--- src/rtl/rx_pkg.sv ---
// Shared definitions for the USB receive bit-recovery path.
// - CLKS_PER_BIT : system clocks per USB bit period (96 MHz / 12 Mbps)
// - SAMPLE_POINT : bit-timer count at which the line is sampled (< CLKS_PER_BIT)
// - STUFF_LEN    : run of decoded 1s after which the next bit is a stuffed 0
// - line_state_t / decode_line : classify the synchronized D+/D- pair
package rx_pkg;

  localparam int CLKS_PER_BIT = 8;
  localparam int SAMPLE_POINT = 3;
  localparam int STUFF_LEN    = 6;

  typedef enum logic [1:0] {
    LS_J   = 2'd0,
    LS_K   = 2'd1,
    LS_SE0 = 2'd2,
    LS_SE1 = 2'd3
  } line_state_t;

  function automatic line_state_t decode_line(input logic dp, input logic dm);
    line_state_t ls;
    case ({dp, dm})
      2'b10:   ls = LS_J;
      2'b01:   ls = LS_K;
      2'b00:   ls = LS_SE0;
      default: ls = LS_SE1;
    endcase
    return ls;
  endfunction

endpackage

--- src/rtl/rx_bit_timer.sv ---
// Bit timer with phase resynchronisation on every D+ transition.
// Ports:
// - clk, n_rst   : system clock, async active-low reset
// - d_plus_sync  : synchronized D+ level
// - rcving       : high inside a packet; low holds the timer at 0
// - sample_hit   : combinational, high in the cycle the line should be sampled
module rx_bit_timer
  import rx_pkg::*;
(
  input  logic clk,
  input  logic n_rst,
  input  logic d_plus_sync,
  input  logic rcving,
  output logic sample_hit
);

  localparam int TW = (CLKS_PER_BIT > 1) ? $clog2(CLKS_PER_BIT) : 1;

  logic [TW-1:0] count;
  logic          prev_dp;
  logic          line_edge;

  assign line_edge = (d_plus_sync != prev_dp);

  // A transition landing exactly on the sample count wins: the timer
  // resyncs and that count value is not treated as a sample.
  assign sample_hit = rcving && (count == TW'(SAMPLE_POINT)) && !line_edge;

  always_ff @(posedge clk or negedge n_rst) begin
    if (!n_rst) begin
      count   <= '0;
      prev_dp <= 1'b1;
    end else begin
      // prev_dp tracks the line even when idle so the first edge of a
      // packet is seen the cycle rcving rises.
      prev_dp <= d_plus_sync;
      if (!rcving) begin
        count <= '0;
      end else if (line_edge) begin
        count <= '0;
      end else if (count == TW'(CLKS_PER_BIT - 1)) begin
        count <= '0;
      end else begin
        count <= count + TW'(1);
      end
    end
  end

endmodule

--- src/rtl/rx_bit_recovery.sv ---
// USB receive bit recovery: bit-clock recovery, NRZI decode, bit unstuffing,
// SE0 end-of-packet and stuff-error detection. All outputs registered and
// appear the cycle after the sample point.
// Ports:
// - clk, n_rst    : system clock, async active-low reset
// - d_plus_sync   : synchronized D+ (idle 1)
// - d_minus_sync  : synchronized D- (idle 0)
// - rcving        : high inside a packet
// - shift_enable  : one-cycle strobe, d_orig is a valid unstuffed data bit
// - d_orig        : decoded bit (1 = no transition), held between strobes
// - eop           : one-cycle strobe, SE0 sampled
// - stuff_err     : one-cycle strobe, 1 seen where a stuffed 0 was required
module rx_bit_recovery
  import rx_pkg::*;
(
  input  logic clk,
  input  logic n_rst,
  input  logic d_plus_sync,
  input  logic d_minus_sync,
  input  logic rcving,
  output logic shift_enable,
  output logic d_orig,
  output logic eop,
  output logic stuff_err
);

  localparam int OW = $clog2(STUFF_LEN + 1);

  logic          sample_hit;
  logic          last_level;
  logic [OW-1:0] ones;
  line_state_t   line_state;
  logic          bit_val;

  rx_bit_timer u_timer (
    .clk         (clk),
    .n_rst       (n_rst),
    .d_plus_sync (d_plus_sync),
    .rcving      (rcving),
    .sample_hit  (sample_hit)
  );

  assign line_state = decode_line(d_plus_sync, d_minus_sync);
  // NRZI: no change from the previous bit's level decodes as 1. SE1 falls
  // through here and decodes by its D+ level.
  assign bit_val    = (d_plus_sync == last_level);

  always_ff @(posedge clk or negedge n_rst) begin
    if (!n_rst) begin
      shift_enable <= 1'b0;
      d_orig       <= 1'b1;
      eop          <= 1'b0;
      stuff_err    <= 1'b0;
      ones         <= '0;
      last_level   <= 1'b1;
    end else begin
      shift_enable <= 1'b0;
      eop          <= 1'b0;
      stuff_err    <= 1'b0;
      if (!rcving) begin
        last_level <= 1'b1;
        ones       <= '0;
      end else if (sample_hit) begin
        if (line_state == LS_SE0) begin
          // SE0 leaves the NRZI reference and the ones run untouched.
          eop <= 1'b1;
        end else begin
          last_level <= d_plus_sync;
          if (ones == OW'(STUFF_LEN)) begin
            // This bit is the stuffed 0; a 1 here is a protocol error.
            ones      <= '0;
            stuff_err <= bit_val;
          end else begin
            shift_enable <= 1'b1;
            d_orig       <= bit_val;
            // Increment only below STUFF_LEN, so the counter saturates.
            ones         <= bit_val ? (ones + OW'(1)) : '0;
          end
        end
      end
    end
  end

endmodule

--- config.mk ---
export PLATFORM = ihp-sg13g2
export DESIGN_NAME = rx_bit_recovery
export DESIGN_NICKNAME = d
export VERILOG_FILES = /design/src/rtl/rx_pkg.sv /design/src/rtl/rx_bit_timer.sv /design/src/rtl/rx_bit_recovery.sv
export SDC_FILE = /design/constraint.sdc
export NUM_CORES = 1
export LEC_CHECK = 0
export BUFFER_PORTS_ARGS = -buffer_cell sg13g2_buf_2
export CORE_AREA = 20 20 83 86
export DETAILED_ROUTE_END_ITERATION = 8
export DIE_AREA = 0 0 103 106
export GPL_TIMING_DRIVEN = 1
export MAX_ROUTING_LAYER = Metal4
export SLEW_MARGIN = 5
export SYNTH_ARGS = -nofsm -noshare
export SYNTH_HDL_FRONTEND = slang
export SYNTH_SLANG_ARGS = --single-unit
--- constraint.sdc ---
create_clock -name clk -period 1.6 [get_ports clk]
set_input_delay 0.16 -clock clk [delete_from_list [all_inputs] [get_ports clk]]
set_output_delay 0.16 -clock clk [all_outputs]
set_load 0.02 [all_outputs]
==> results of run 1 <==
kinds of logic (layout without fill, tap and decap cells):
| logic type | count (synthesis) | count (layout) |
|---|---|---|
| AND/OR/NAND/NOR | 24 | 24 |
| flip-flops | 12 | 12 |
| AO/OA/AOI/OAI | 7 | 7 |
| buffers and inverters | 5 | 17 |
| XOR/XNOR | 3 | 3 |
| multiplexers | 2 | 2 |
stage by stage:
stage | util (%) | hold slack, ns
floorplan | - | 0.229
global placement | 28.3 | 0.284
detailed placement | 28.3 | 0.292
CTS | 29.0 | 0.162
global route | 29.0 | 0.159
finish | 29.0 | 0.172
placed cells by master (no fill, tap or decap):
cell	Yosys	final
nor2b_1	1	1
nor2_1	6	6
nand3_1	2	2
a21oi_1	5	5
xor2_1	1	1
and3_1	2	2
nand3b_1	1	1
inv_1	5	5
buf_2	0	11
nand2b_1	1	1
o21ai_1	1	1
mux2_1	2	2
nor3_1	2	2
nand4_1	1	1
xnor2_1	2	2
dfrbpq_1	12	12
nor2_2	1	1
and2_1	1	1
buf_1	0	1
nand2_1	4	4
a221oi_1	1	1
or3_1	1	1
or4_1	1	1
how the worst max path moves through the flow:
stage | from | endpoint | slack, ns | cells past startpoint
final | u_timer.count[0] | ones[1] | 0.59 | 4
after global routing | u_timer.count[0] | d_orig | 0.50 | 4
after CTS | u_timer.count[0] | ones[1] | 0.59 | 4
after detailed placement | d_plus_sync | ones[1] | 0.56 | 5
after global placement | d_plus_sync | d_orig | 0.60 | 5
after floorplan | u_timer.count[0] | ones[1] | 0.71 | 4
power by group through the flow:
stage	sequential, mW	clock, mW	combinational (mW)
after CTS	0.425	0.0962	0.0342
after floorplan	0.430	0	0.0196
after detailed placement	0.432	0	0.0343
after global routing	0.425	0.109	0.0380
after global placement	0.432	0	0.0334
final	0.425	0.0915	0.0340
sequential cells by signal (all words and copies together) (netlist names):
register and count:
eop 1, ones 3, u_timer.prev_dp 1, d_orig 1, stuff_err 1, shift_enable 1
last_level 1, u_timer.count 3
area by class of cell:
class	instances	area [um2]	share of cell area, %
multi-input cells	36	372	34.0
inverters	5	27.2	2.49
flip-flops and latches	12	588	53.7
clock buffers	3	27.2	2.49
repair buffers	9	79.8	7.30
layer usage:
layer / up-vias / track usage [%] / share of wire, %
Metal1: 217 / - / -
Metal5: - / - / 0
Metal4: 0 / 0 / 2.3
Metal3: 12 / 2.96 / 44
Metal2: 171 / 6.39 / 54
worst max-delay path: stages, from the launching register on:
cell	delay [ns]
dfrbpq_1	0.23
nand3b_1	0.15
or4_1	0.26
and3_1	0.12
or3_1	0.14
==> implementation parameters, run 1 <==
Parameter                              Value

Floorplanning
  Die W    between 100 and 150 um
  Starting Density    26.2%
  Area of the die    10900 um2
  # Taps    0
  Core Rows    16
  Height of the die    between 100 and 150 um
  Area of the core    3770 um2
  Top Ports    9

Placement
  Instance count after placement with tap cells included    62
  Area after DPL    1070 um2
  Worst setup slack before clock tree synthesis    0.557 ns
  Routability Congestion    0.577
  DPL Wire Length    around 1200 um
  Count of input and output buffers    8

Timing
  Maximum achievable frequency    993 MHz
  Post-route fraction of the period consumed by the critical path    62.9%
  Total of endpoints with negative setup slack in the final report    0
  Worst Slack Setup Final    0.593 ns
  Number of hold violations in the final report    0
  Setup TNS    0 ns
  Final-report max-slew violation count    0
  Min cycle time layout    approximately 1.0 ns
  Worst slew margin    90.6%
  Unrepaired setup endpoints after global routing    no
  Max-fanout violation count    0
  Max Clock Skew    0.00176 ns
  Pin slew with the least headroom to its limit    0.235 ns

Final layout
  Post-route cell area    1090 um2
  Number of nets in the final layout    72
  Share of post-route cells with drive strength above 1    18.5%
  Fillers    255
  Growth of design area from synthesis to finish    10.8%
  Non-Filler Instances    65
  Antenna Diode Count    0

Synthesis
  FF+latch count, synth    12
  Xor/xnor cell area share of the yosys netlist    4.41%
  Most used flip-flop cell after synthesis    dfrbpq_1
  Synthesized-area fraction occupied by and/or/nand/nor cells    22.6%
  Area of the mapped netlist    between 900 and 1000 um2
  Share of the synthesized area in compound gates (AO/OA/AOI/OAI)    6.99%
  Top cell types by occurrence after synthesis    12 x dfrbpq_1, 6 x nor2_1, 5 x a21oi_1, 5 x inv_1, 4 x nand2_1
  Count of yosys warnings during synthesis    1
  Share of Yosys cell area claimed by the top area cell type    59.6%
  Count of different cell masters after synthesis    21
  Net count of the mapped netlist    58
  Main area contributors after synthesis    dfrbpq_1 60%, a21oi_1 4.6%, nor2_1 4.4%, mux2_1 3.7%, nand2_1 2.9%
  Avg Cell Area, Syn    18.6 um2
  Main combinational cell family by area after synthesis    simple AND/OR/NAND/NOR gates
  Most common cell in the netlist    dfrbpq_1
  Cell type contributing the most total cell area after synthesis    dfrbpq_1
  Sequential element share of the synthesized area    59.6%
  Mux contribution to synthesized area    3.68%
  Post-synthesis instance total    53

Route
  Metal2 routed wirelength after detailed routing    786 um
  Total Metal3 wirelength after detailed routing    639 um
  Via count normalized by instance count    6.15
  Total Routed Length    1460 um
  Routed wl Metal4    roughly 33 um
  DRC violations left    0
  Iteration-0 DRC count of the detailed router    19
  Routed wirelength normalized by instance count    22.5 um
  Total iterations of the first detailed-routing run    4
  Number of vias in the routed layout    400
  Number of nets still failing antenna checks after routing    0

Clocking
  Clock Sink Count    12
  TritonCTS clock tree    done
  Buffer count from post-CTS setup fixing    0
  Worst-case clock buffer depth    2
  Root Buffer    buf_2
  Clock Pin Slew Worst Setup and Hold Paths    approximately 0.06 ns
  H-tree levels    1
  Latest clock arrival within the worst-skew pair    0.16 ns
  Hold buffer count at CTS    0
  Gates resized, CTS repair    0
  Clock buffer count from CTS    3

GRT
  Global routing usage summed across all routing layers    3.10%
  Maximum number of pins on one net before global-route repair    9
  Via count of the first global-routing pass    410
  Wire length of the first global-routing pass    ~2500 um
  Overflow left after global routing    0
  Number of antenna violations at the first check in global routing    0

Min path
  Launch point of the worst hold path    d_plus_sync
  Worst min-delay path category    in2reg
  Endpoint with the worst hold slack    u_timer.prev_dp
  Number of instances on the worst hold path    2

Pwr
  Total design power    0.551 mW
  Largest vdd supply drop    0.000822 V
  Power per standard cell area    503 nW/um2
  Clock power share    16.6%
  Sw frac    14.5%
  Power dissipated by switching net loads    0.0798 mW
  Internal Pwr Total    roughly 0.47 mW
  Sequential power share    77.2%
  Leakage power of the design    171 nW
  Relative contribution of combinational cells to total power    6.2%

Flow run
  Max-cap violations    0

Worst setup path
  Count of cells along the worst register-to-register path    4
  Critical path type    reg2reg
  Reg2reg start    u_timer.count[0]
  Launching element type of the critical path    register
  Worst-case register-to-register setup slack    0.59 ns
  Kind of end point of the critical path    register
  Data required time of the critical path    1.65 ns
  Arrival time reported for the critical path endpoint    ~1.1 ns
  Endpoint of the worst register-to-register path    ones[1]
  Crit path max fanout    5

Status
  Status    finished clean
(Power assumes the default switching activity.)
==> inputs of run 2 (changes only) <==
ABC_AREA = 1   (was unset)
clock period = 1 ns   (was 1.6 ns; I/O delays follow)
==> implementation parameters, run 2 <==
Parameter                              Value

Clocking
  Gates resized, CTS repair    0
  Worst-case clock buffer depth    2
  Clock Pin Slew Worst Setup and Hold Paths    around 0.060 ns
  Hold buffer count at CTS    0
  Latest clock arrival within the worst-skew pair    0.16 ns
  Buffer count from post-CTS setup fixing    0
  Clock buffer count from CTS    3
  TritonCTS clock tree    done
  Clock Sink Count    12
  H-tree levels    1
  Root Buffer    buf_2

Timing
  Final-report max-slew violation count    0
  Setup TNS    0 ns
  Min cycle time layout    0.860 ns
  Worst Slack Setup Final    0.140 ns
  Max-fanout violation count    0
  Unrepaired setup endpoints after global routing    no
  Worst slew margin    91.7%
  Pin slew with the least headroom to its limit    0.207 ns
  Maximum achievable frequency    1160 MHz
  Post-route fraction of the period consumed by the critical path    86.0%
  Max Clock Skew    0.00330 ns
  Total of endpoints with negative setup slack in the final report    0
  Number of hold violations in the final report    0

Synthesis
  Avg Cell Area, Syn    15.9 um2
  Sequential element share of the synthesized area    56.2%
  Share of Yosys cell area claimed by the top area cell type    56.2%
  FF+latch count, synth    12
  Count of yosys warnings during synthesis    1
  Cell type contributing the most total cell area after synthesis    dfrbpq_1
  Post-synthesis instance total    66
  Area of the mapped netlist    1050 um2
  Main area contributors after synthesis    dfrbpq_1 56%, nand2_1 8.3%, nand3_1 6.1%, a21oi_1 4.3%, inv_1 4.2%
  Most used flip-flop cell after synthesis    dfrbpq_1
  Count of different cell masters after synthesis    17
  Top cell types by occurrence after synthesis    12 x dfrbpq_1, 12 x nand2_1, 8 x inv_1
  Net count of the mapped netlist    71

Floorplanning
  Height of the die    roughly 110 um
  Starting Density    27.7%
  Area of the die    10900 um2
  Core Rows    16
  Die W    roughly 100 um
  # Taps    0
  Area of the core    3770 um2
  Top Ports    9

Route
  Routed wirelength normalized by instance count    ~19 um
  Total Routed Length    between 1500 and 2000 um
  Number of nets still failing antenna checks after routing    0
  DRC violations left    0
  Metal2 routed wirelength after detailed routing    752 um
  Via count normalized by instance count    approximately 5.7
  Number of vias in the routed layout    453
  Iteration-0 DRC count of the detailed router    18
  Total iterations of the first detailed-routing run    3
  Total Metal3 wirelength after detailed routing    ~740 um
  Routed wl Metal4    between 20 and 25 um

Pwr
  Largest vdd supply drop    between 0.002 and 0.003 V
  Total design power    slightly below 0.9 mW
  Leakage power of the design    approximately 170 nW
  Power per standard cell area    ~750 nW/um2

Worst setup path
  Number of buffer and inverter stages on the critical path    0
  Data required time of the critical path    approximately 1.1 ns
  Arrival time reported for the critical path endpoint    0.91 ns
  Crit path max-delay family    simple AND/OR/NAND/NOR gates
  Critical path's slowest cell    dfrbpq_1
  Worst path max stage delay    around 0.25 ns
  Launching element type of the critical path    register
  Critical path type    reg2reg
  Ordered cell list for the critical path    nand3b_1 > nor3_1 > nand3_1 > nand2_1
  Kind of end point of the critical path    register
  Crit path max fanout    5

GRT
  Wire length of the first global-routing pass    2510 um
  Via count of the first global-routing pass    489
  Overflow left after global routing    0
  Maximum number of pins on one net before global-route repair    9
  Number of antenna violations at the first check in global routing    0
  Global routing usage summed across all routing layers    under 10%

Final layout
  Fillers    255
  Non-Filler Instances    80
  Commonest cells after routing, fill and taps aside    12 x nand2_1, 12 x dfrbpq_1, 11 x buf_2, 8 x inv_1, 7 x nand3_1
  Growth of design area from synthesis to finish    12.3%
  Antenna Diode Count    0
  Registers with the highest flip-flop counts    ones x3, u_timer.count x3
  Share of post-route cells with drive strength above 1    23.8%
  Post-route cell area    1180 um2
  Number of nets in the final layout    87

Placement
  DPL Wire Length    1240 um
  Worst setup slack before clock tree synthesis    between 0.1 and 0.15 ns
  Area after DPL    approximately 1100 um2
  Instance count after placement with tap cells included    76
  Routability Congestion    0.577
  Count of input and output buffers    8

Flow run
  Max-cap violations    0

Min path
  Worst min-delay path category    in2reg

Status
  Status    finished clean
[run 2: per-layer routing]
metal   track usage (%)  part of all wire (%)  up-vias
Metal1                -                     -      251
Metal2             5.29                    50      199
Metal3             3.42                    49        3
Metal4                0                   1.5        0
Metal5                -                     0        -
[run 2: path summary, 6_finish.rpt]
kind | start | endpoint | slack [ns] | cells past startpoint
worst max-delay path | u_timer.count[0] | d_orig | 0.14 | 4
worst min-delay path | d_plus_sync | u_timer.prev_dp | 0.11 | 2
worst max register to register | u_timer.count[0] | d_orig | 0.14 | 4
worst min register to register | d_orig | d_orig | 0.31 | 2
max in group asynchronous | n_rst | u_timer.count[2] | 0.58 | 2
min in group asynchronous | n_rst | ones[2] | 0.14 | 1
[run 2: cells by family (layout without fill, tap and decap cells)]
kind of cell / after synthesis / count (layout) / share of synthesized area [%]
DFF: 12 / 12 / 56.2
xor gates and xnor gates: 2 / 2 / 2.77
buffers and inverters: 10 / 24 / 5.89
and+or+nand+nor: 35 / 35 / 29.1
AOI/OAI and AO/OA: 7 / 7 / 6.07
[run 2: cell type report]
type                            instances  area (um2)  share of cell area, %
Inverter                               10        61.7                   5.25
Timing Repair Buffer                   11         102                   8.64
Multi-Input combinational cell         44         397                   33.8
Sequential cell                        12         588                   50.0
Clock buffer                            3        27.2                   2.31
[run 2: where the power goes]
part | switching (mW) | internal (mW)
registers | 0.0122 | 0.665
logic | 0.0343 | 0.0220
clock network | 0.0858 | 0.0599
[run 2: metrics by stage]
step,util (%),hold WS (ns)
finish,31.2,0.114
global route,31.2,0.105
CTS,30.8,0.107
detailed placement,30.0,0.289
global placement,30.0,0.277
floorplan,-,0.159
[run 2: worst reg2reg max path: cells and delay by family, from the launching register on]
family        cells  stage delay, ns
flops             1            0.25
simple gates      4            0.49
==> inputs of run 3 (changes only) <==
ABC_AREA = unset   (was 1)
==> implementation parameters, run 3 (synthesized netlist as in run 1, its figures left out) <==
Parameter                              Value

Pwr
  Largest vdd supply drop    0.00242 V
  Power dissipated by switching net loads    between 0.1 and 0.15 mW
  Relative contribution of combinational cells to total power    6.8%
  Sw frac    15.6%
  Clock power share    around 18%
  Leakage power of the design    168 nW
  Power per standard cell area    781 nW/um2
  Sequential power share    75.6%
  Internal Pwr Total    ~0.76 mW

Status
  Status    finished, violations left
  Violations in the final reports    negative setup slack

Final layout
  Final standard cell utilization of the core    30.4%
  Antenna Diode Count    0
  Share of post-route cells with drive strength above 1    22.5%
  Growth of design area from synthesis to finish    16.2%
  Leading cell type in the layout, fill and taps excluded    buf_2
  Non-Filler Instances    71
  Commonest cells after routing, fill and taps aside    12 x buf_2, 10 x dfrbpq_1, 6 x nor2_1, 6 x buf_1
  Post-route cell area    1150 um2
  Fillers    256
  Number of nets in the final layout    78
  Registers with the highest flip-flop counts    ones x3, u_timer.count x3

Floorplanning
  # Taps    0
  Starting Density    approximately a quarter
  Area of the core    3770 um2
  Top Ports    9
  Die W    103 um
  Area of the die    ~11000 um2
  Core Rows    16
  Height of the die    roughly 110 um

Worst setup path
  Critical path's slowest cell    or4_1
  Worst path max stage delay    0.31 ns
  Kind of end point of the critical path    register
  Ordered cell list for the critical path    nand3b_1 > or4_1 > nor2_2 > mux2_1
  Critical path type    reg2reg
  Launching element type of the critical path    register
  Arrival time reported for the critical path endpoint    1.08 ns
  Crit path max fanout    5
  Data required time of the critical path    approximately 1.1 ns

Min path
  Worst min-delay path category    in2reg

Route
  Routed wirelength normalized by instance count    between 20 and 25 um
  Via count normalized by instance count    approximately 5.9
  Iteration-0 DRC count of the detailed router    35
  Total iterations of the first detailed-routing run    2
  Total Routed Length    between 1500 and 2000 um
  Number of vias in the routed layout    421
  Number of nets still failing antenna checks after routing    0
  DRC violations left    0

Timing
  Pin slew with the least headroom to its limit    0.231 ns
  Unrepaired setup endpoints after global routing    yes
  Worst slew margin    between 90% and 100%
  Maximum achievable frequency    978 MHz
  Max Clock Skew    0.00930 ns
  Setup TNS    -0.0228 ns
  Min cycle time layout    1.02 ns
  Total of endpoints with negative setup slack in the final report    1
  Worst Slack Setup Final    -0.0228 ns
  Max-fanout violation count    0
  Final-report max-slew violation count    0
  Number of hold violations in the final report    0
  Post-route fraction of the period consumed by the critical path    102%

GRT
  Via count of the first global-routing pass    437
  Global routing usage summed across all routing layers    3.06%
  Overflow left after global routing    0
  Number of antenna violations at the first check in global routing    0
  Maximum number of pins on one net before global-route repair    9
  Wire length of the first global-routing pass    2480 um

Clocking
  Clock Pin Slew Worst Setup and Hold Paths    0.07 ns
  H-tree levels    1
  Worst-case clock buffer depth    2
  Root Buffer    buf_2
  Clock Sink Count    12
  TritonCTS clock tree    done
  Hold buffer count at CTS    0
  Clock buffer count from CTS    3
  Latest clock arrival within the worst-skew pair    0.17 ns

Flow run
  Max-cap violations    0

Placement
  Area after DPL    about 1100 um2
  Count of input and output buffers    8
  DPL Wire Length    around 1200 um
  Routability Congestion    0.577
  Instance count after placement with tap cells included    64
  Worst setup slack before clock tree synthesis    0.0298 ns
[run 3: changes by cell type in the layout (fill, tap and decap cells not counted), sizes merged, moves of 2 or more]
cell,previous run,this run
nor3,4,2
nand3,7,2
and3,0,2
inv,10,5
buf,14,18
nand2,15,4
mux2,0,2
[run 3: through the flow]
step / hold slack [ns] / total power, mW
finish: 0.0982 / 0.896
global route: 0.0940 / 0.926
CTS: 0.0969 / 0.899
detailed placement: 0.289 / 0.749
global placement: 0.286 / 0.747
floorplan: 0.169 / 0.720
[run 3: layer usage]
metal   wire [um]  vias to the layer above  GRT usage (%)
Metal2        858                      191           5.79
Metal5          0                        -              -
Metal3        680                        4           3.29
Metal4         10                        0              0
Metal1          -                      226              -
[run 3: critical path, delay by kind of cell (launching register included)]
family        cells  cell delay, ns
flops             1            0.20
mux               1            0.16
simple gates      3            0.54
[run 3: path summary, 6_finish.rpt]
check / start / cells past startpoint / to / slack, ns
max in group asynchronous: n_rst / 2 / ones[1] / 0.67
max reg2reg: u_timer.count[2] / 4 / d_orig / -0.02
max: u_timer.count[2] / 4 / d_orig / -0.02
min: d_plus_sync / 2 / u_timer.prev_dp / 0.1
min reg2reg: ones[2] / 2 / ones[2] / 0.31
min in group asynchronous: n_rst / 1 / last_level / 0.13
[run 3: cell type report]
cell class	count	area, um2	area share [%]
multi-input cells	36	376	32.8
flip-flops and latches	12	591	51.6
inverters	5	27.2	2.37
repair buffers	15	125	10.9
clock buffers	3	27.2	2.37
[run 3: repair_timing]
action                     CTS  global route
setup endpoints to repair    0             4
resized for setup            0             3
setup buffers                0             4
[run 3: power groups by stage]
stage / registers [mW] / clock network [mW] / logic, mW
2_1_floorplan: 0.688 / 0 / 0.0314
3_3_place_gp: 0.689 / 0 / 0.0573
3_5_place_dp: 0.689 / 0 / 0.0593
4_1_cts: 0.677 / 0.163 / 0.0592
5_1_grt: 0.678 / 0.180 / 0.0680
6_report: 0.678 / 0.157 / 0.0612
